===== config.mk =====
export PLATFORM = asap7
export DESIGN_NAME = mul_div_seq_flat
export DESIGN_NICKNAME = d
export VERILOG_FILES = /design/src/rtl/mul_div_seq_if.sv /design/src/rtl/mul_div_seq.sv /design/src/flat_wrapper.sv
export SDC_FILE = /design/constraint.sdc
export NUM_CORES = 1
export LEC_CHECK = 0
export ABC_AREA = 1
export BUFFER_PORTS_ARGS = -buffer_cell BUFx2_ASAP7_75t_R
export CAP_MARGIN = 20
export CORE_UTILIZATION = 60
export CORNER = BC
export DETAILED_ROUTE_END_ITERATION = 8
export PLACE_DENSITY = 0.85
export SETUP_SLACK_MARGIN = 2.0
export SKIP_CTS_REPAIR_TIMING = 1
export SLEW_MARGIN = 40
export SYNTH_ARGS = -nofsm -noshare
export SYNTH_HDL_FRONTEND = slang
export SYNTH_SLANG_ARGS = --single-unit

===== constraint.sdc =====
# times in ps, capacitances in fF
create_clock -name clk -period 330 [get_ports clk]
set_input_delay 49.5 -clock clk [delete_from_list [all_inputs] [get_ports clk]]
set_output_delay 49.5 -clock clk [all_outputs]
set_load 1 [all_outputs]

===== src/rtl/mul_div_seq_if.sv =====
// mul_div_seq_if: request/result bundle between the instruction decoder
// and the iterative multiply/divide sequencer.
//   master (decoder) drives: start, op[1:0], a, b
//   slave (sequencer) drives: busy, done, rl, rh, zf, cf, dz
interface mul_div_seq_if #(
  parameter int WIDTH = 8
);
  logic             start;
  logic [1:0]       op;
  logic [WIDTH-1:0] a;
  logic [WIDTH-1:0] b;
  logic             busy;
  logic             done;
  logic [WIDTH-1:0] rl;
  logic [WIDTH-1:0] rh;
  logic             zf;
  logic             cf;
  logic             dz;

  modport master (
    output start, op, a, b,
    input  busy, done, rl, rh, zf, cf, dz
  );

  modport slave (
    input  start, op, a, b,
    output busy, done, rl, rh, zf, cf, dz
  );
endinterface


===== src/rtl/mul_div_seq.sv =====
// mul_div_seq: iterative WIDTH-bit multiply/divide sequencer for the
// MUL REG,REG and DIV REG,REG execute steps. One result bit per clock:
// shift-add multiply, restoring divide.
// Ports:
//   clk   - system clock, rising edge
//   reset - asynchronous, active-low reset
//   bus   - mul_div_seq_if.slave: start/op/a/b in, busy/done/rl/rh/zf/cf/dz out
//           op[0]: 0 = MUL, 1 = DIV; op[1]: signed select
// Optional feature: define MULDIV_SIGNED_EN to honour op[1] (two's-complement
// operands, magnitude datapath plus a one-cycle FIX sign correction).
module mul_div_seq #(
  parameter int WIDTH = 8
) (
  input logic         clk,
  input logic         reset,
  mul_div_seq_if.slave bus
);
  localparam int CNT_W = (WIDTH > 1) ? $clog2(WIDTH) : 1;
  localparam int AW    = 2*WIDTH + 1;
  localparam logic [CNT_W-1:0] LAST = CNT_W'(WIDTH - 1);

  typedef enum logic [1:0] {IDLE, RUN, FIX, DONE} state_t;

  function automatic logic [WIDTH-1:0] mag(input logic signed [WIDTH-1:0] v);
    logic signed [WIDTH-1:0] n;
    n = -v;
    return v[WIDTH-1] ? $unsigned(n) : $unsigned(v);
  endfunction

  state_t           state, state_nxt;
  logic [CNT_W-1:0] cnt;
  logic             is_div, sgn, neg_a, neg_b, ovf;
  logic [WIDTH-1:0] opnd, opnd_nxt;
  logic [AW-1:0]    acc, acc_nxt, sh;
  logic [WIDTH:0]   sum, trial;
  logic             accept, load_out, need_fix;
  logic             sgn_in, dz_in, ovf_in;
  logic [WIDTH-1:0] mag_a, mag_b;
  logic [WIDTH-1:0] res_lo, res_hi;
  logic             zf_nxt, cf_nxt;
  logic [WIDTH-1:0] rl_q, rh_q;
  logic             zf_q, cf_q, dz_q;

`ifdef MULDIV_SIGNED_EN
  assign sgn_in   = bus.op[1];
  // Product is negated when signs differ; quotient likewise, remainder
  // follows the dividend. The most-negative/-1 overflow skips correction.
  assign need_fix = sgn && !ovf && ((neg_a ^ neg_b) || (is_div && neg_a));
`else
  // op[1] has no effect without signed support.
  assign sgn_in   = bus.op[1] & 1'b0;
  assign need_fix = 1'b0;
`endif

  assign accept = bus.start && (state == IDLE || state == DONE);
  assign dz_in  = bus.op[0] && (bus.b == '0);
  assign ovf_in = sgn_in && bus.op[0] && (bus.a == {1'b1, {(WIDTH-1){1'b0}}})
                  && (bus.b == {WIDTH{1'b1}});
  assign mag_a  = sgn_in ? mag(bus.a) : bus.a;
  assign mag_b  = sgn_in ? mag(bus.b) : bus.b;

  // Multiply step: add operand into the upper half; divide step: shift then
  // trial-subtract, borrow shows up in the extra top bit.
  assign sum   = acc[AW-1:WIDTH] + {1'b0, opnd};
  assign sh    = {acc[AW-2:0], 1'b0};
  assign trial = sh[AW-1:WIDTH] - {1'b0, opnd};

  always_comb begin
    acc_nxt  = acc;
    opnd_nxt = opnd;
    if (accept) begin
      if (dz_in) begin
        acc_nxt = {1'b0, bus.a, {WIDTH{1'b1}}};
      end else begin
        acc_nxt  = {{(WIDTH+1){1'b0}}, bus.op[0] ? mag_a : mag_b};
        opnd_nxt = bus.op[0] ? mag_b : mag_a;
      end
    end else if (state == RUN) begin
      if (!is_div) begin
        acc_nxt = {1'b0, acc[0] ? sum : acc[AW-1:WIDTH], acc[WIDTH-1:1]};
      end else if (!trial[WIDTH]) begin
        acc_nxt = {trial, sh[WIDTH-1:1], 1'b1};
      end else begin
        acc_nxt = sh;
      end
    end else if (state == FIX) begin
      if (!is_div) begin
        acc_nxt[2*WIDTH-1:0] = -acc[2*WIDTH-1:0];
      end else begin
        if (neg_a ^ neg_b) acc_nxt[WIDTH-1:0] = -acc[WIDTH-1:0];
        if (neg_a) acc_nxt[2*WIDTH-1:WIDTH] = -acc[2*WIDTH-1:WIDTH];
      end
    end
  end

  always_comb begin
    state_nxt = state;
    load_out  = 1'b0;
    case (state)
      RUN: begin
        if (cnt == LAST) begin
          state_nxt = need_fix ? FIX : DONE;
          load_out  = !need_fix;
        end
      end
      FIX: begin
        state_nxt = DONE;
        load_out  = 1'b1;
      end
      default: begin
        state_nxt = (state == DONE) ? IDLE : state;
        if (accept) begin
          state_nxt = dz_in ? DONE : RUN;
          load_out  = dz_in;
        end
      end
    endcase
  end

  assign res_lo = acc_nxt[WIDTH-1:0];
  assign res_hi = acc_nxt[2*WIDTH-1:WIDTH];
  assign zf_nxt = is_div ? (res_lo == '0) : ({res_hi, res_lo} == '0);
  assign cf_nxt = is_div ? ovf
                : (sgn ? (res_hi != {WIDTH{res_lo[WIDTH-1]}}) : (res_hi != '0));

  // Control state
  always_ff @(posedge clk or negedge reset) begin
    if (!reset) begin
      state  <= IDLE;
      cnt    <= '0;
      is_div <= 1'b0;
      sgn    <= 1'b0;
      neg_a  <= 1'b0;
      neg_b  <= 1'b0;
      ovf    <= 1'b0;
    end else begin
      state <= state_nxt;
      if (accept) begin
        cnt    <= '0;
        is_div <= bus.op[0];
        sgn    <= sgn_in;
        neg_a  <= sgn_in & bus.a[WIDTH-1];
        neg_b  <= sgn_in & bus.b[WIDTH-1];
        ovf    <= ovf_in;
      end else if (state == RUN) begin
        cnt <= cnt + CNT_W'(1);
      end
    end
  end

  // Datapath
  always_ff @(posedge clk) begin
    acc  <= acc_nxt;
    opnd <= opnd_nxt;
  end

  // Result registers
  always_ff @(posedge clk or negedge reset) begin
    if (!reset) begin
      rl_q <= '0;
      rh_q <= '0;
      zf_q <= 1'b0;
      cf_q <= 1'b0;
      dz_q <= 1'b0;
    end else if (load_out && accept) begin
      rl_q <= res_lo;
      rh_q <= res_hi;
      zf_q <= 1'b0;
      cf_q <= 1'b0;
      dz_q <= 1'b1;
    end else if (load_out) begin
      rl_q <= res_lo;
      rh_q <= res_hi;
      zf_q <= zf_nxt;
      cf_q <= cf_nxt;
      dz_q <= 1'b0;
    end else if (accept) begin
      zf_q <= 1'b0;
      cf_q <= 1'b0;
      dz_q <= 1'b0;
    end
  end

  assign bus.busy = (state == RUN) || (state == FIX);
  assign bus.done = (state == DONE);
  assign bus.rl   = rl_q;
  assign bus.rh   = rh_q;
  assign bus.zf   = zf_q;
  assign bus.cf   = cf_q;
  assign bus.dz   = dz_q;
endmodule


===== src/flat_wrapper.sv =====
// flat-port wrapper written by rule: the top's interface ports become plain ports
module mul_div_seq_flat 
#(
  parameter int WIDTH = 8
)
  (clk, reset, bus_start, bus_op, bus_a, bus_b, bus_busy, bus_done, bus_rl, bus_rh, bus_zf, bus_cf, bus_dz);
  mul_div_seq_if #(.WIDTH(WIDTH)) bus_i ();
  input logic clk;
  input logic reset;
  input wire logic [$bits(bus_i.start)-1:0] bus_start;
  input wire logic [$bits(bus_i.op)-1:0] bus_op;
  input wire logic [$bits(bus_i.a)-1:0] bus_a;
  input wire logic [$bits(bus_i.b)-1:0] bus_b;
  output wire logic [$bits(bus_i.busy)-1:0] bus_busy;
  output wire logic [$bits(bus_i.done)-1:0] bus_done;
  output wire logic [$bits(bus_i.rl)-1:0] bus_rl;
  output wire logic [$bits(bus_i.rh)-1:0] bus_rh;
  output wire logic [$bits(bus_i.zf)-1:0] bus_zf;
  output wire logic [$bits(bus_i.cf)-1:0] bus_cf;
  output wire logic [$bits(bus_i.dz)-1:0] bus_dz;
  assign bus_i.start = bus_start;
  assign bus_i.op = bus_op;
  assign bus_i.a = bus_a;
  assign bus_i.b = bus_b;
  assign bus_busy = bus_i.busy;
  assign bus_done = bus_i.done;
  assign bus_rl = bus_i.rl;
  assign bus_rh = bus_i.rh;
  assign bus_zf = bus_i.zf;
  assign bus_cf = bus_i.cf;
  assign bus_dz = bus_i.dz;
  mul_div_seq #(.WIDTH(WIDTH)) u_core (.clk(clk), .reset(reset), .bus(bus_i));
endmodule

===== asap7_excerpts/config.mk =====
# Excerpt of asap7/config.mk
# A value set with ?= is a default, which the design's own settings replace.
export DONT_USE_CELLS          = *x1p*_ASAP7* *xp*_ASAP7*
export DONT_USE_CELLS          += SDF* ICG*
export IO_PLACER_H             ?= M4
export IO_PLACER_V             ?= M5
export PLACE_DENSITY ?= 0.60
export MIN_ROUTING_LAYER       ?= M2
export MIN_CLK_ROUTING_LAYER   ?= M4
export MAX_ROUTING_LAYER       ?= M7

===== asap7_excerpts/tech.lef =====
# Excerpt of asap7/lef/asap7_tech_1x_201209.lef
LAYER M2
  TYPE ROUTING ;
  DIRECTION HORIZONTAL ;
  WIDTH 0.018 ;
  PITCH 0.045 0.036 ;
END M2
LAYER M3
  TYPE ROUTING ;
  DIRECTION VERTICAL ;
  PITCH 0.036 ;
  WIDTH 0.018 ;
END M3
LAYER M4
  TYPE ROUTING ;
  DIRECTION HORIZONTAL ;
  PITCH 0.048 ;
  WIDTH 0.024 ;
END M4
LAYER M5
  TYPE ROUTING ;
  DIRECTION VERTICAL ;
  PITCH 0.048 ;
  WIDTH 0.024 ;
END M5
LAYER M6
  TYPE ROUTING ;
  DIRECTION HORIZONTAL ;
  PITCH 0.064 ;
  WIDTH 0.032 ;
END M6
LAYER M7
  TYPE ROUTING ;
  DIRECTION VERTICAL ;
  PITCH 0.064 ;
  WIDTH 0.032 ;
  TYPE ROUTING ;
  DIRECTION VERTICAL ;
END M7
# Excerpt of asap7/lef/asap7sc7p5t_28_R_1x_220121a.lef
SITE asap7sc7p5t
  CLASS CORE ;
  SIZE 0.054 BY 0.270 ;
END asap7sc7p5t

===== asap7_excerpts/setRC.tcl =====
# Excerpt of asap7/setRC.tcl
# kohm/um and fF/um, for estimates until the routed wires are extracted.
set_layer_rc -layer M2 -resistance 4.62311E-02 -capacitance 1.84542E-01
set_layer_rc -layer M3 -resistance 3.63251E-02 -capacitance 1.53955E-01
set_layer_rc -layer M4 -resistance 2.03083E-02 -capacitance 1.89434E-01
set_layer_rc -layer M5 -resistance 1.93005E-02 -capacitance 1.71593E-01
set_layer_rc -layer M6 -resistance 1.18619E-02 -capacitance 1.76146E-01
set_layer_rc -layer M7 -resistance 1.25311E-02 -capacitance 1.47030E-01
set_wire_rc -signal -resistance 3.23151E-02 -capacitance 1.73323E-01
set_wire_rc -clock -resistance 5.13971E-02 -capacitance 1.44549E-01

===== asap7_excerpts/cells.lib =====
/* An excerpt, not the whole library; the values are those that the flow read. It holds, for a
   selection of cell families, the type with the most instances after synthesis (run 1). It also
   covers part of the worst setup path after layout (run 1). Some of that path's arcs have their
   delay table, in full. The other tables are samples, cut to their first index points. All files
   have the units and conditions of the first. Other cells, attributes and tables are omitted. */
/* asap7/lib/NLDM/asap7sc7p5t_AO_RVT_FF_nldm_211120.lib.gz */
library (asap7sc7p5t_AO_RVT_FF_nldm_211120) {
  delay_model : table_lookup;
  capacitive_load_unit (1,ff);
  leakage_power_unit : "1pW";
  time_unit : "1ps";
  voltage_unit : "1V";
  nom_temperature : 0;
  nom_voltage : 0.77;
  operating_conditions (PVT_0P77V_0C) {
    process : 1;
    temperature : 0;
    voltage : 0.77;
  }
  power_lut_template (power_template_7x7_x1) {
    variable_1 : input_transition_time;
    variable_2 : total_output_net_capacitance;
  }
  cell (AO21x1_ASAP7_75t_R) {
    area : 0.08748;
    leakage_power () {
      value : 82.0151;
    }
    pin (Y) {
      direction : output;
      function : "(A1 * A2) + (B)";
      max_capacitance : 46.08;
      internal_power () {
        related_pin : "B";
        when : "(!A1 * !A2)";
        rise_power (power_template_7x7_x1) {
          index_1 ("5, 10");
          index_2 ("0.72, 1.44, 2.88");
          values ( \
            "0.124563, 0.130423, 0.135505", \
            "0.118582, 0.123404, 0.128664" \
          );
        }
      }
    }
    pin (A1) {
      direction : input;
      capacitance : 0.620008;
    }
    pin (A2) {
      direction : input;
      capacitance : 0.634173;
    }
    pin (B) {
      direction : input;
      capacitance : 0.634463;
    }
  }
}
/* asap7/lib/NLDM/asap7sc7p5t_INVBUF_RVT_FF_nldm_220122.lib.gz */
library (asap7sc7p5t_INVBUF_RVT_FF_nldm_211120) {
  cell (INVx1_ASAP7_75t_R) {
    area : 0.04374;
    leakage_power () {
      value : 32.6162;
    }
    pin (Y) {
      direction : output;
      function : "!A";
      max_capacitance : 46.08;
    }
    pin (A) {
      direction : input;
      capacitance : 0.683716;
    }
  }
}
/* asap7/lib/NLDM/asap7sc7p5t_OA_RVT_FF_nldm_211120.lib.gz */
library (asap7sc7p5t_OA_RVT_FF_nldm_211120) {
  lu_table_template (delay_template_7x7_x1) {
    variable_1 : input_net_transition;
    variable_2 : total_output_net_capacitance;
  }
  cell (OAI21x1_ASAP7_75t_R) {
    area : 0.11664;
    pin (Y) {
      direction : output;
      function : "(!A1 * !A2) + (!B)";
      max_capacitance : 46.08;
      timing () {
        related_pin : "A1";
        timing_sense : negative_unate;
        timing_type : combinational;
        cell_fall (delay_template_7x7_x1) {
          index_1 ("5, 10, 20, 40, 80, 160, 320");
          index_2 ("0.72, 1.44, 2.88, 5.76, 11.52, 23.04, 46.08");
          values ( \
            "5.76011, 7.29546, 10.2493, 16.0363, 27.5401, 50.4655, 96.3125", \
            "6.50992, 8.20331, 11.2231, 17.0461, 28.5725, 51.5101, 97.3531", \
            "7.56468, 9.48916, 12.9308, 18.9553, 30.5535, 53.5439, 99.3023", \
            "8.97011, 11.4134, 15.4485, 22.4005, 34.5899, 57.5673, 103.347", \
            "10.5055, 13.7112, 18.9404, 27.3377, 41.3182, 65.6091, 111.536", \
            "11.6569, 15.9235, 22.8045, 33.9155, 51.1717, 79.2584, 127.177", \
            "11.543, 17.2271, 26.591, 41.3114, 63.7565, 98.2684, 155.139" \
          );
        }
      }
    }
    pin (A1) {
      direction : input;
      capacitance : 1.23921;
    }
    pin (A2) {
      direction : input;
      capacitance : 1.07892;
    }
    pin (B) {
      direction : input;
      capacitance : 1.37889;
    }
  }
}
/* asap7/lib/NLDM/asap7sc7p5t_SIMPLE_RVT_FF_nldm_211120.lib.gz */
library (asap7sc7p5t_SIMPLE_RVT_FF_nldm_250407) {
  cell (AND2x2_ASAP7_75t_R) {
    area : 0.08748;
    cell_leakage_power : 91.3895;
    leakage_power () {
      value : 91.3895;
    }
    pin (Y) {
      direction : output;
      function : "(A * B)";
      max_capacitance : 92.16;
    }
    pin (A) {
      direction : input;
      capacitance : 0.565527;
    }
    pin (B) {
      direction : input;
      capacitance : 0.577011;
    }
  }
  cell (NAND2x1_ASAP7_75t_R) {
    area : 0.08748;
    cell_leakage_power : 73.0228;
    leakage_power () {
      value : 73.0228;
    }
    pin (Y) {
      direction : output;
      function : "(!A) + (!B)";
      max_capacitance : 46.08;
    }
    pin (A) {
      direction : input;
      capacitance : 1.07898;
    }
    pin (B) {
      direction : input;
      capacitance : 1.08055;
    }
  }
  cell (NOR2x1_ASAP7_75t_R) {
    area : 0.08748;
    cell_leakage_power : 45.8729;
    leakage_power () {
      value : 45.8729;
    }
    pin (Y) {
      direction : output;
      function : "(!A * !B)";
      max_capacitance : 46.08;
    }
    pin (A) {
      direction : input;
      capacitance : 1.08944;
    }
    pin (B) {
      direction : input;
      capacitance : 1.10419;
    }
  }
}
/* asap7/lib/NLDM/asap7sc7p5t_SEQ_RVT_FF_nldm_220123.lib */
library (asap7sc7p5t_SEQ_RVT_FF_nldm_220123) {
  lu_table_template (delay_template_7x7) {
    variable_1 : input_net_transition;
    variable_2 : total_output_net_capacitance;
  }
  cell (DFFHQNx1_ASAP7_75t_R) {
    area : 0.2916;
    pin (QN) {
      direction : output;
      function : "IQN";
      max_capacitance : 46.08;
      timing () {
        related_pin : "CLK";
        timing_sense : non_unate;
        timing_type : rising_edge;
        cell_fall (delay_template_7x7) {
          index_1 ("5, 10, 20, 40, 80, 160, 320");
          index_2 ("0.72, 1.44, 2.88, 5.76, 11.52, 23.04, 46.08");
          values ( \
            "32.221, 35.789, 41.5655, 50.4255, 65.2031, 92.4605, 145.878", \
            "33.746, 37.3171, 43.095, 51.954, 66.7169, 93.9906, 147.409", \
            "36.461, 40.0331, 45.8049, 54.6668, 69.46, 96.7046, 150.123", \
            "40.3932, 43.9543, 49.7248, 58.5865, 73.3693, 100.627, 154.045", \
            "45.564, 49.1282, 54.8955, 63.7651, 78.5317, 105.809, 159.231", \
            "52.3004, 55.8437, 61.6145, 70.4879, 85.2735, 112.537, 165.966", \
            "60.604, 64.1543, 69.9242, 78.7897, 93.5819, 120.861, 174.31" \
          );
        }
      }
    }
    pin (CLK) {
      direction : input;
      capacitance : 0.52201;
    }
    pin (D) {
      direction : input;
      capacitance : 0.62135;
    }
    ff (IQN,IQNN) {
      clocked_on : "CLK";
      next_state : "!D";
    }
  }
}

== After elaboration in Yosys (flattened, before gate mapping) ==
Index checks and enable logic that the tools add are counted.

* Add/subtract/negate cells: 4
* Equality and inequality tests: 5
* Bitwise gates (word level): 1
* Muxes and demuxes: 34
* Reductions and logical operators: 16

{| class="wikitable"
|+ Operators with widths
! kind !! number
|-
| $mux 16 || 4
|-
| $mux 17 || 3
|-
| $mux 8 || 6
|-
| $logic_not 16->1 || 1
|-
| $logic_not 8->1 || 2
|-
| $neg 16->16 || 1
|-
| $mux 1 || 12
|-
| $add 9x8->9 || 1
|-
| $mux 9 || 1
|-
| $sub 9x8->9 || 1
|-
| $mux 2 || 4
|-
| $reduce_bool 8->1 || 1
|-
| $mux 3 || 2
|-
| $eq 2x2->1 const B || 2
|-
| $pmux 2 s2 || 1
|-
| $reduce_and 2->1 || 2
|-
| $reduce_bool 2->1 || 2
|-
| $reduce_bool 4->1 || 1
|-
| $add 3x1->3 const B || 1
|-
| $eq 3x3->1 const B || 1
|-
| $logic_and 1x1->1 || 3
|-
| $reduce_bool 3->1 || 1
|-
| $eq 2x1->1 const B || 1
|-
| $logic_not 2->1 || 1
|-
| 4 further kinds || 5
|}

* Output and inout bits: 21
* Bits of input ports: 21
* Word-level logic and storage cells: 71
* Register bits: 50

== Longest topological paths before layout ==
Gate-level depths: netlist (run 1).

* Word-level depth: 9
* Depth in mapped cells: 18
* Mapped depth without buffers: 17

== Worst setup path after synthesis (run 1) ==
Ideal clock, no wire load.

* Kind: reg-to-reg
* From: register u_core.acc[7]
* To: register u_core.cf_q (netlist: u_core.bus.cf)
* Path slack: 23.9 ps
* Setup time: 15.0 ps
* Cell stages (with the launch flop): 18
* Arrival: 291.1 ps
* Required time: 315.0 ps
* Buffers on the path: 2
* Period minus slack after synthesis: 306.1 ps
* Cells stage by stage: DFFHQNx1 > BUFx2 > INVx1 > NOR2x1 > FAx1 > INVx1 > NOR2x1 > OAI21x1 > OAI21x1 > XOR2x2 > BUFx12f > OA21x2 > NAND2x2 > NAND3x2 > NOR2x2 > NAND2x1 > OAI21x1 > OAI21x1

* Word-level cells in the longest chain between the ends: 9
* Elaborated cells between the ends (all ways): 12
* Those cells by class: add/sub (2); mux (9); reduce/logical (1)

{| class="wikitable"
|+ RTL lines
! element !! RTL line !! source
|-
| start: declaration || mul_div_seq.sv:34 || <nowiki>logic [AW-1:0] acc, acc_nxt, sh;</nowiki>
|-
| start signal: assignment || mul_div_seq.sv:153 || <nowiki>acc <= acc_nxt;</nowiki>
|-
| $neg 16->16 or $sub 9x8->9 (tied branches) || mul_div_seq.sv:88, mul_div_seq.sv:66 ||
|-
| $mux 16 or $mux 17 (tied branches) || mul_div_seq.sv:87, mul_div_seq.sv:81 ||
|-
| $mux 16 or $mux 17 (tied branches) || mul_div_seq.sv:86, mul_div_seq.sv:79 ||
|-
| $mux 16 (*) || mul_div_seq.sv:78 || <nowiki>end else if (state == RUN) begin</nowiki>
|-
| $mux 17 (*) || mul_div_seq.sv:71 || <nowiki>if (accept) begin</nowiki>
|-
| named net u_core.acc_nxt[13] || mul_div_seq.sv:34 ||
|-
| $reduce_bool 8->1 (*) || mul_div_seq.sv:124 || <nowiki>: (sgn ? (res_hi != {WIDTH{res_lo[WIDTH-1]}}) : (res_hi != '0));</nowiki>
|-
| $mux 1 (*) || mul_div_seq.sv:123 || <nowiki>assign cf_nxt = is_div ? ovf</nowiki>
|-
| $mux 1 (*) || mul_div_seq.sv:171 || <nowiki>end else if (load_out) begin</nowiki>
|-
| $mux 1 (*) || mul_div_seq.sv:165 || <nowiki>end else if (load_out && accept) begin</nowiki>
|-
| end signal: assignment || mul_div_seq.sv:175 || <nowiki>cf_q <= cf_nxt;</nowiki>
|-
| end: declaration || mul_div_seq.sv:42 || <nowiki>logic zf_q, cf_q, dz_q;</nowiki>
|}

The timed path passes the listed nets; every way through them passes the cells marked *.
A chain may end at the register's enable or synchronous reset.

== Worst setup path in the final report (run 1) ==
Ends and elaborated chain as after synthesis.

== Cells and area after synthesis (run 1), for the excerpt's cell types ==
{| class="wikitable"
|+ Cells by type
! library cell !! number !! area of all instances (sq um)
|-
| INVx1 || 95 || 4.155
|-
| AO21x1 || 84 || 7.348
|-
| NOR2x1 || 63 || 5.511
|-
| NAND2x1 || 59 || 5.161
|-
| AND2x2 || 50 || 4.374
|-
| OAI21x1 || 46 || 5.365
|-
| DFFHQNx1 || 25 || 7.290
|-
| other types (33) || 213 || 32.149
|-
| all cells || 635 || 71.355
|}

== Cell delays on the worst setup path of the routed design (run 1) ==
Extracted parasitics: loads include the wires, and delays are computed at the effective capacitance, not at the whole load.

* Kind: reg-to-reg
* Launch clock arrival: 45.1 ps

{| class="wikitable"
|+ Arc by arc
! library cell !! arc !! transitions !! input wire delay (ps) !! slew at the input (ps) !! load capacitance (fF) !! cell delay (ps) !! output arrival (ps)
|-
| DFFHQNx1 || CLK to QN || rise to fall || 0.0 || 23.3 || 1.50 || 40.9 || 86.0
|-
| INVx1 || A to Y || fall to rise || 0.1 || 17.7 || 3.88 || 17.8 || 103.9
|-
| NOR2x1 || B to Y || rise to fall || 0.3 || 27.1 || 1.86 || 13.8 || 118.0
|-
| FAx1 || CI to CON || fall to rise || 0.2 || 16.3 || 1.87 || 23.0 || 141.2
|-
| INVx1 || A to Y || rise to fall || 0.1 || 40.2 || 2.44 || 16.9 || 158.1
|-
| NOR2x1 || A to Y || fall to rise || 0.2 || 21.6 || 1.18 || 11.4 || 169.7
|-
| OAI21x1 || A2 to Y || rise to fall || 0.1 || 12.4 || 2.88 || 11.9 || 181.6
|-
| OAI21x1 || A2 to Y || fall to rise || 0.3 || 23.4 || 4.10 || 20.5 || 202.5
|-
| XOR2x2 || B to Y || rise to fall || 0.3 || 31.1 || 13.51 || 40.1 || 243.0
|-
| BUFx6f || A to Y || fall to fall || 1.9 || 41.1 || 3.59 || 21.4 || 266.2
|-
| NAND2x2 || B to Y || fall to rise || 0.3 || 7.8 || 2.17 || 8.3 || 274.7
|-
| AOI21x1 || A1 to Y || rise to fall || 0.2 || 12.2 || 1.33 || 9.5 || 284.4
|-
| OAI21x1 || A2 to Y || fall to rise || 0.1 || 12.4 || 4.86 || 19.6 || 304.1
|-
| NOR2x2 || A to Y || rise to fall || 1.1 || 34.7 || 1.47 || 13.0 || 318.2
|-
| NAND3x1 || A to Y || fall to rise || 0.1 || 13.7 || 1.38 || 11.7 || 330.0
|-
| OAI21x1 || A1 to Y || rise to fall || 0.1 || 19.0 || 1.15 || 8.6 || 338.7
|-
| OAI21x1 || A2 to Y || fall to rise || 0.1 || 17.6 || 0.69 || 10.1 || 348.9
|}

* Arrival: 349.0 ps
* Required time: 361.5 ps
* Path slack: 12.5 ps

==> results of run 1 <==
cell usage after synthesis, types with 2 or more instances:
cell type,count
OR5x1,2
NOR2x1,63
XOR2x1,2
AOI21x1,42
NOR2x2,4
AO32x1,3
INVx2,7
AND2x2,50
OR4x1,3
XNOR2x2,2
BUFx3,3
OAI21x1,46
XOR2x2,22
NOR3x1,4
NAND3x2,2
INVx1,95
AOI211x1,2
OR2x2,5
OA21x2,10
BUFx4f,2
BUFx6f,5
NAND3x1,7
NAND2x1,59
MAJx2,2
AO21x1,84
NAND2x2,7
OR3x1,2
AND3x1,11
FAx1,2
BUFx2,24
DFFASRHQNx1,25
OAI22x1,2
OA22x2,5
DFFHQNx1,25
final timing paths:
path | endpoint | slack (ps) | startpoint
hold / removal | u_core.bus.rh[5] | 12 | reset
setup reg to reg | u_core.bus.cf | 13 | u_core.acc[7]
max in group asynchronous | u_core.bus.cf | 300 | reset
setup / recovery | u_core.bus.cf | 13 | u_core.acc[7]
min in group clk | u_core.state[0] | 16 | bus_start
hold reg to reg | u_core.bus.rl[1] | 41 | u_core.bus.rl[1]
flip-flops by register name, summed over array words and instances (netlist names), 2 cells and up:
signal,flops
u_core.acc,17
u_core.bus.rh,8
u_core.bus.rl,8
u_core.cnt,3
u_core.opnd,8
u_core.state,2
cell families after synthesis:
kind of cell / share of synthesized area, %
AO/OA/AOI/OAI: 28.5
XOR/XNOR: 5.88
adder cells (fa/ha/maj): 0.940
buffers and inverters: 11.4
flip-flops: 23.5
other: 0.0613
AND/OR/NAND/NOR: 29.7
per-stage QoR:
| stage | utilization, % | hold slack [ps] | cells | setup slack [ps] | cell area (um^2) |
|---|---|---|---|---|---|
| 2_1_floorplan | - | 32.6 | 659 | 23.9 | 72.4 |
| 3_3_place_gp | 65.0 | 39.7 | 765 | 20.3 | 76.2 |
| 3_5_place_dp | 65.0 | 40.3 | 765 | 15.8 | 76.2 |
| 4_1_cts | 65.7 | 13.2 | 773 | 10.8 | 77.1 |
| 5_1_grt | 66.0 | 12.0 | 776 | 4.05 | 77.4 |
| 6_report | 66.0 | 11.6 | 776 | 12.5 | 77.4 |
cell type report:
class | instances | area [um^2]
repair buffers | 65 | 5.16
clock buffers | 6 | 0.627
tie cells | 25 | 1.09
well taps | 80 | 2.33
clock inverters | 2 | 0.204
multi-input cells | 444 | 46.4
inverters | 104 | 4.75
flip-flops and latches | 50 | 16.8
fillers | 592 | 39.8
cell usage in the layout (no fill, tap or decap), types with 4 or more instances in the layout:
cell,n
OA22x2,5
OAI21x1,46
OA21x2,10
AND3x1,11
AND2x2,50
BUFx2,40
INVx1,95
NOR3x1,4
TIEHIx1,25
NOR2x1,63
BUFx3,24
OR2x2,5
DFFASRHQNx1,25
DFFHQNx1,25
INVx2,7
NOR2x2,4
BUFx4,5
XOR2x2,22
NAND2x2,7
AO21x1,84
AOI21x1,42
NAND2x1,59
NAND3x1,7
critical path, stage by stage, from the launching register on:
cell	delay, ps
DFFHQNx1	41
INVx1	18
NOR2x1	14
FAx1	23
INVx1	17
NOR2x1	11
OAI21x1	12
OAI21x1	20
XOR2x2	40
BUFx6f	21
NAND2x2	8
AOI21x1	10
OAI21x1	20
NOR2x2	13
NAND3x1	12
OAI21x1	9
OAI21x1	10
routing by layer:
metal	wire length, um	GRT usage (%)	vias to the layer above	share of wire (%)
M1	-	-	2100	-
M2	504	24.1	2957	34
M3	817	25.9	367	54
M4	156	2.67	32	10
M5	25	1.57	0	1.7
M6	0	0	0	0
M7	0	0	-	0
==> key figures, run 1 <==
Clocking
  • Longest Clk Path Bufs: 2
  • CTS tree: built
  • Cts bufs inserted: 5
  • Clock root buffer: BUFx4
  • Worst-skew pair later-pin latency: ~46 ps
  • Clk slew on worst S/H paths: 23 ps
  • Clock sink total: 50
  • H-tree depth: 2

Yosys
  • Area leader, netlist: DFFASRHQNx1
  • Post-Syn Instances: roughly 640
  • Mapped Avg Cell Area: 0.112 um^2
  • Post-synthesis register bit count: 50
  • Synth Warn #: 1
  • Distinct cells, synth: 40
  • Dominant cells by area after synthesis: DFFASRHQNx1 (13%), AO21x1 (10%), DFFHQNx1 (10%)
  • Register area share after synthesis: between 20% and 30%
  • Asr flop ratio synth: between 50% and 60%
  • Area share of the largest cell type after synthesis: between 10% and 20%
  • Syn Std Cell Area: about 70 um^2
  • Synth Flop Type: DFFHQNx1

Route
  • Drt wl/cell: roughly 1.9 um
  • Total wire length: between 1500 and 2000 um
  • Vias: 5456
  • Vias per inst: between 7 and 8
  • 1st-pass router iterations: 4
  • DRC: 0
  • DRT iter0 DRCs: 100
  • ANT nets after route: 0

Setup path
  • Startpoint types: flop
  • Path depth of the worst reg2reg path: 16
  • CP Class: flop to flop
  • CP arrival: between 300 and 400 ps
  • Critical-path maximum fanout: 11
  • CP Capture Type: flop
  • CP Data Required Time: between 300 and 400 ps

Placement
  • PortBufs: 40
  • Post-DP HPWL: around 1200 um
  • Placer Congestion: 0.623

Floorplan
  • Core Footprint: between 100 and 150 um^2
  • Initial Util: between 60% and 70%
  • Die Ht: 12.9 um
  • Die width: 12.9 um
  • I/O Pins: 42
  • Num rows: 40
  • Die area: between 150 and 200 um^2

Timing
  • Final clock skew: a little under 4 ps
  • Achievable Freq: 3150 MHz
  • Unrepaired setup endpoints after global routing: no
  • Slew @ Worst Pin: 80.9 ps
  • Min Clock Period, post-route: about 320 ps
  • TNS Setup: 0 ps
  • Pins Over Slew Limit: 0
  • Final period util: 96.2%
  • Relative max-transition margin: 74.7%
  • # setup viols final: 0
  • Fin. Hold Viols: 0

Job
  • Max Cap Viol: 0

Finish
  • Diodes inserted: 0
  • Area Growth Syn to Fin: 8.44%
  • Net count, final: 718
  • Share of cells above drive strength 1: a little over a quarter

Global route
  • Wire length of the first global-routing pass: between 2000 and 2500 um
  • Global Route Usage Sum: between 10% and 20%
  • GRT Residual Overflow: 0
  • Largest net degree at the start of global routing: 26
  • Vias in the first global route: roughly 5.1k

Run status
  • Status: completed

Min path
  • HP Class: input pin to async pin
Power of run 1 is left out: the tool's default activity adds up to more than one toggle a clock period on the data nets, which glitch-free logic cannot reach.
==> inputs of run 2 (changes only) <==
- PLACE_DENSITY: 0.85 -> 0.79
- SETUP_SLACK_MARGIN: 2.0 -> default
==> run 2 against run 1 <==
Effect of this change: routed wire length shrank 0.80%; highest routed layer unchanged; global-route usage fell by 0.096 points; setup slack got worse by 1.9 ps; die area stayed put; worst hold slack lost 4.9 ps; critical path depth is the same; largest cell class unchanged; critical endpoint is now u_core.bus.zf.
==> key figures, run 2 (synthesis gave the netlist of run 1 again) <==
Run status
  • Status: completed

Clocking
  • Worst-skew pair later-pin latency: 47 ps (+2 ps)
  • Clock sink total: 50 (unchanged)
  • H-tree depth: 2 (unchanged)
  • Clock root buffer: BUFx4
  • CTS tree: built
  • Longest Clk Path Bufs: 2 (unchanged)
  • Clk slew on worst S/H paths: 26 ps (+3 ps)
  • Cts bufs inserted: 5 (unchanged)

Timing
  • Final clock skew: 4.80 ps (+0.866 ps)
  • # setup viols final: 0 (unchanged)
  • Final period util: 96.8% (+0.58 points)
  • Pins Over Slew Limit: 0 (unchanged)
  • Slew @ Worst Pin: 89.0 ps (+8.07 ps)
  • Achievable Freq: 3130 MHz (-0.60%)
  • Unrepaired setup endpoints after global routing: no
  • Worst hold margin: 6.67 ps (-4.89 ps)
  • Min Clock Period, post-route: 319 ps (+1.91 ps)
  • TNS Setup: 0 ps (unchanged)
  • Relative max-transition margin: 72.2% (-2.5 points)
  • Fin. Hold Viols: 0 (unchanged)

Setup path
  • WP buf/inv: 3 (unchanged)
  • Slowest-stage cell, CP: XOR2x2
  • Crit-path cells: INVx1 -> NOR2x1 -> FAx1 -> INVx1 -> NOR2x1 -> OAI21x1 -> OAI21x1 -> XOR2x2 -> BUFx6f -> AOI21x1 -> NAND2x1 -> AOI21x1 -> OAI21x1 -> NOR3x1 -> AOI21x1 -> OAI21x1
  • Startpoint types: flop
  • CP Data Required Time: 372 ps (+10 ps)
  • CP dominant cell by count: OAI21x1
  • CP Class: flop to flop
  • CP arrival: 361 ps (+12 ps)
  • CP delay by family, top: compound AO/OA/AOI/OAI gates
  • Critical-path maximum fanout: 11 (unchanged)
  • Reg2Reg Setup Slack: 11 ps (-2 ps)
  • Max incr delay on CP: 49 ps (+8 ps)
  • CP Capture Type: flop

Finish
  • Largest register FFs: 17 (unchanged)
  • Most frequent cells in the layout: INVx1 (95), AO21x1 (84), NOR2x1 (63)
  • Net count, final: 717 (-0.14%)
  • Largest Register: u_core.acc
  • Area Growth Syn to Fin: 8.60%
  • Finished Cell Area: 77.5 um^2 (+0.15%)
  • Share of cells above drive strength 1: 27.3% (-0.10 points)
  • Diodes inserted: 0 (unchanged)
  • Commonest non-fill, non-tap cell in the layout: INVx1

Placement
  • Placed instance area: 76.2 um^2 (unchanged)
  • PortBufs: 40 (unchanged)
  • Post-DP HPWL: 1220 um (about the same)
  • Placer Congestion: 0.638 (+2.4%)

Floorplan
  • I/O Pins: 42 (unchanged)
  • Die Ht: 12.9 um (unchanged)
  • Initial Util: 60.9% (unchanged)
  • Die width: 12.9 um (unchanged)
  • Num rows: 40 (unchanged)
  • Core Footprint: 117 um^2 (unchanged)
  • Die area: 167 um^2 (unchanged)

Route
  • DRT iter0 DRCs: 83 (-17%)
  • ANT nets after route: 0 (unchanged)
  • Total wire length: 1490 um (-0.80%)
  • Vias per inst: 6.88 (-2.1%)
  • DRC: 0 (unchanged)
  • 1st-pass router iterations: 3 (-1)
  • Drt wl/cell: 1.92 um (-0.67%)
  • Vias: 5333 (-2.3%)

Global route
  • Largest net degree at the start of global routing: 26 (unchanged)
  • Vias in the first global route: 4988 (-2.1%)
  • Wire length of the first global-routing pass: 2410 um (-0.33%)
  • Global Route Usage Sum: 11.2% (-0.096 points)
  • GRT Residual Overflow: 0 (unchanged)

Min path
  • HP Class: input pin to async pin

Job
  • Max Cap Viol: 0 (unchanged)
run 2: cell types whose count changed in the layout (fill, tap and decap cells not counted), sizes merged:
cell,change
BUF,-2
CKINVDC,+1
run 2: metal layers:
metal / up-vias / wire [um] / global-route usage [%]
M1: 2100 / - / -
M2: 2876 / 522 / 24.5
M3: 318 / 797 / 24.7
M4: 39 / 139 / 2.81
M5: 0 / 31 / 1.99
M6: 0 / 0 / 0
M7: - / 0 / 0
run 2: area by class of cell:
type	instances	area, um^2
timing repair buffer	64	5.07
fill	649	39.7
sequential	50	16.8
clock inverter	3	0.525
multi-input combinational	444	46.4
tie	25	1.09
inverter	104	4.75
tap	80	2.33
clock buffer	5	0.510
run 2: worst paths after layout:
kind	startpoint	endpoint	cells after the start
min in group clk	bus_start	u_core.state[0]	2
worst min register to register	u_core.bus.rl[1]	u_core.bus.rl[1]	1
worst max-delay path	u_core.acc[7]	u_core.bus.zf	16
worst min-delay path	reset	u_core.bus.rh[6]	1
worst max register to register	u_core.acc[7]	u_core.bus.zf	16
max in group asynchronous	reset	u_core.bus.zf	1
run 2: metrics by stage:
| step | instances | utilization [%] | setup slack [ps] |
|---|---|---|---|
| 2_1_floorplan | 659 | - | 23.9 |
| 3_3_place_gp | 765 | 65.0 | 21.8 |
| 3_5_place_dp | 765 | 65.0 | 15.8 |
| 4_1_cts | 773 | 65.9 | 11.7 |
| 5_1_grt | 775 | 66.1 | 1.27 |
| 6_report | 775 | 66.1 | 10.6 |
Power of run 2 is left out for the same reason.
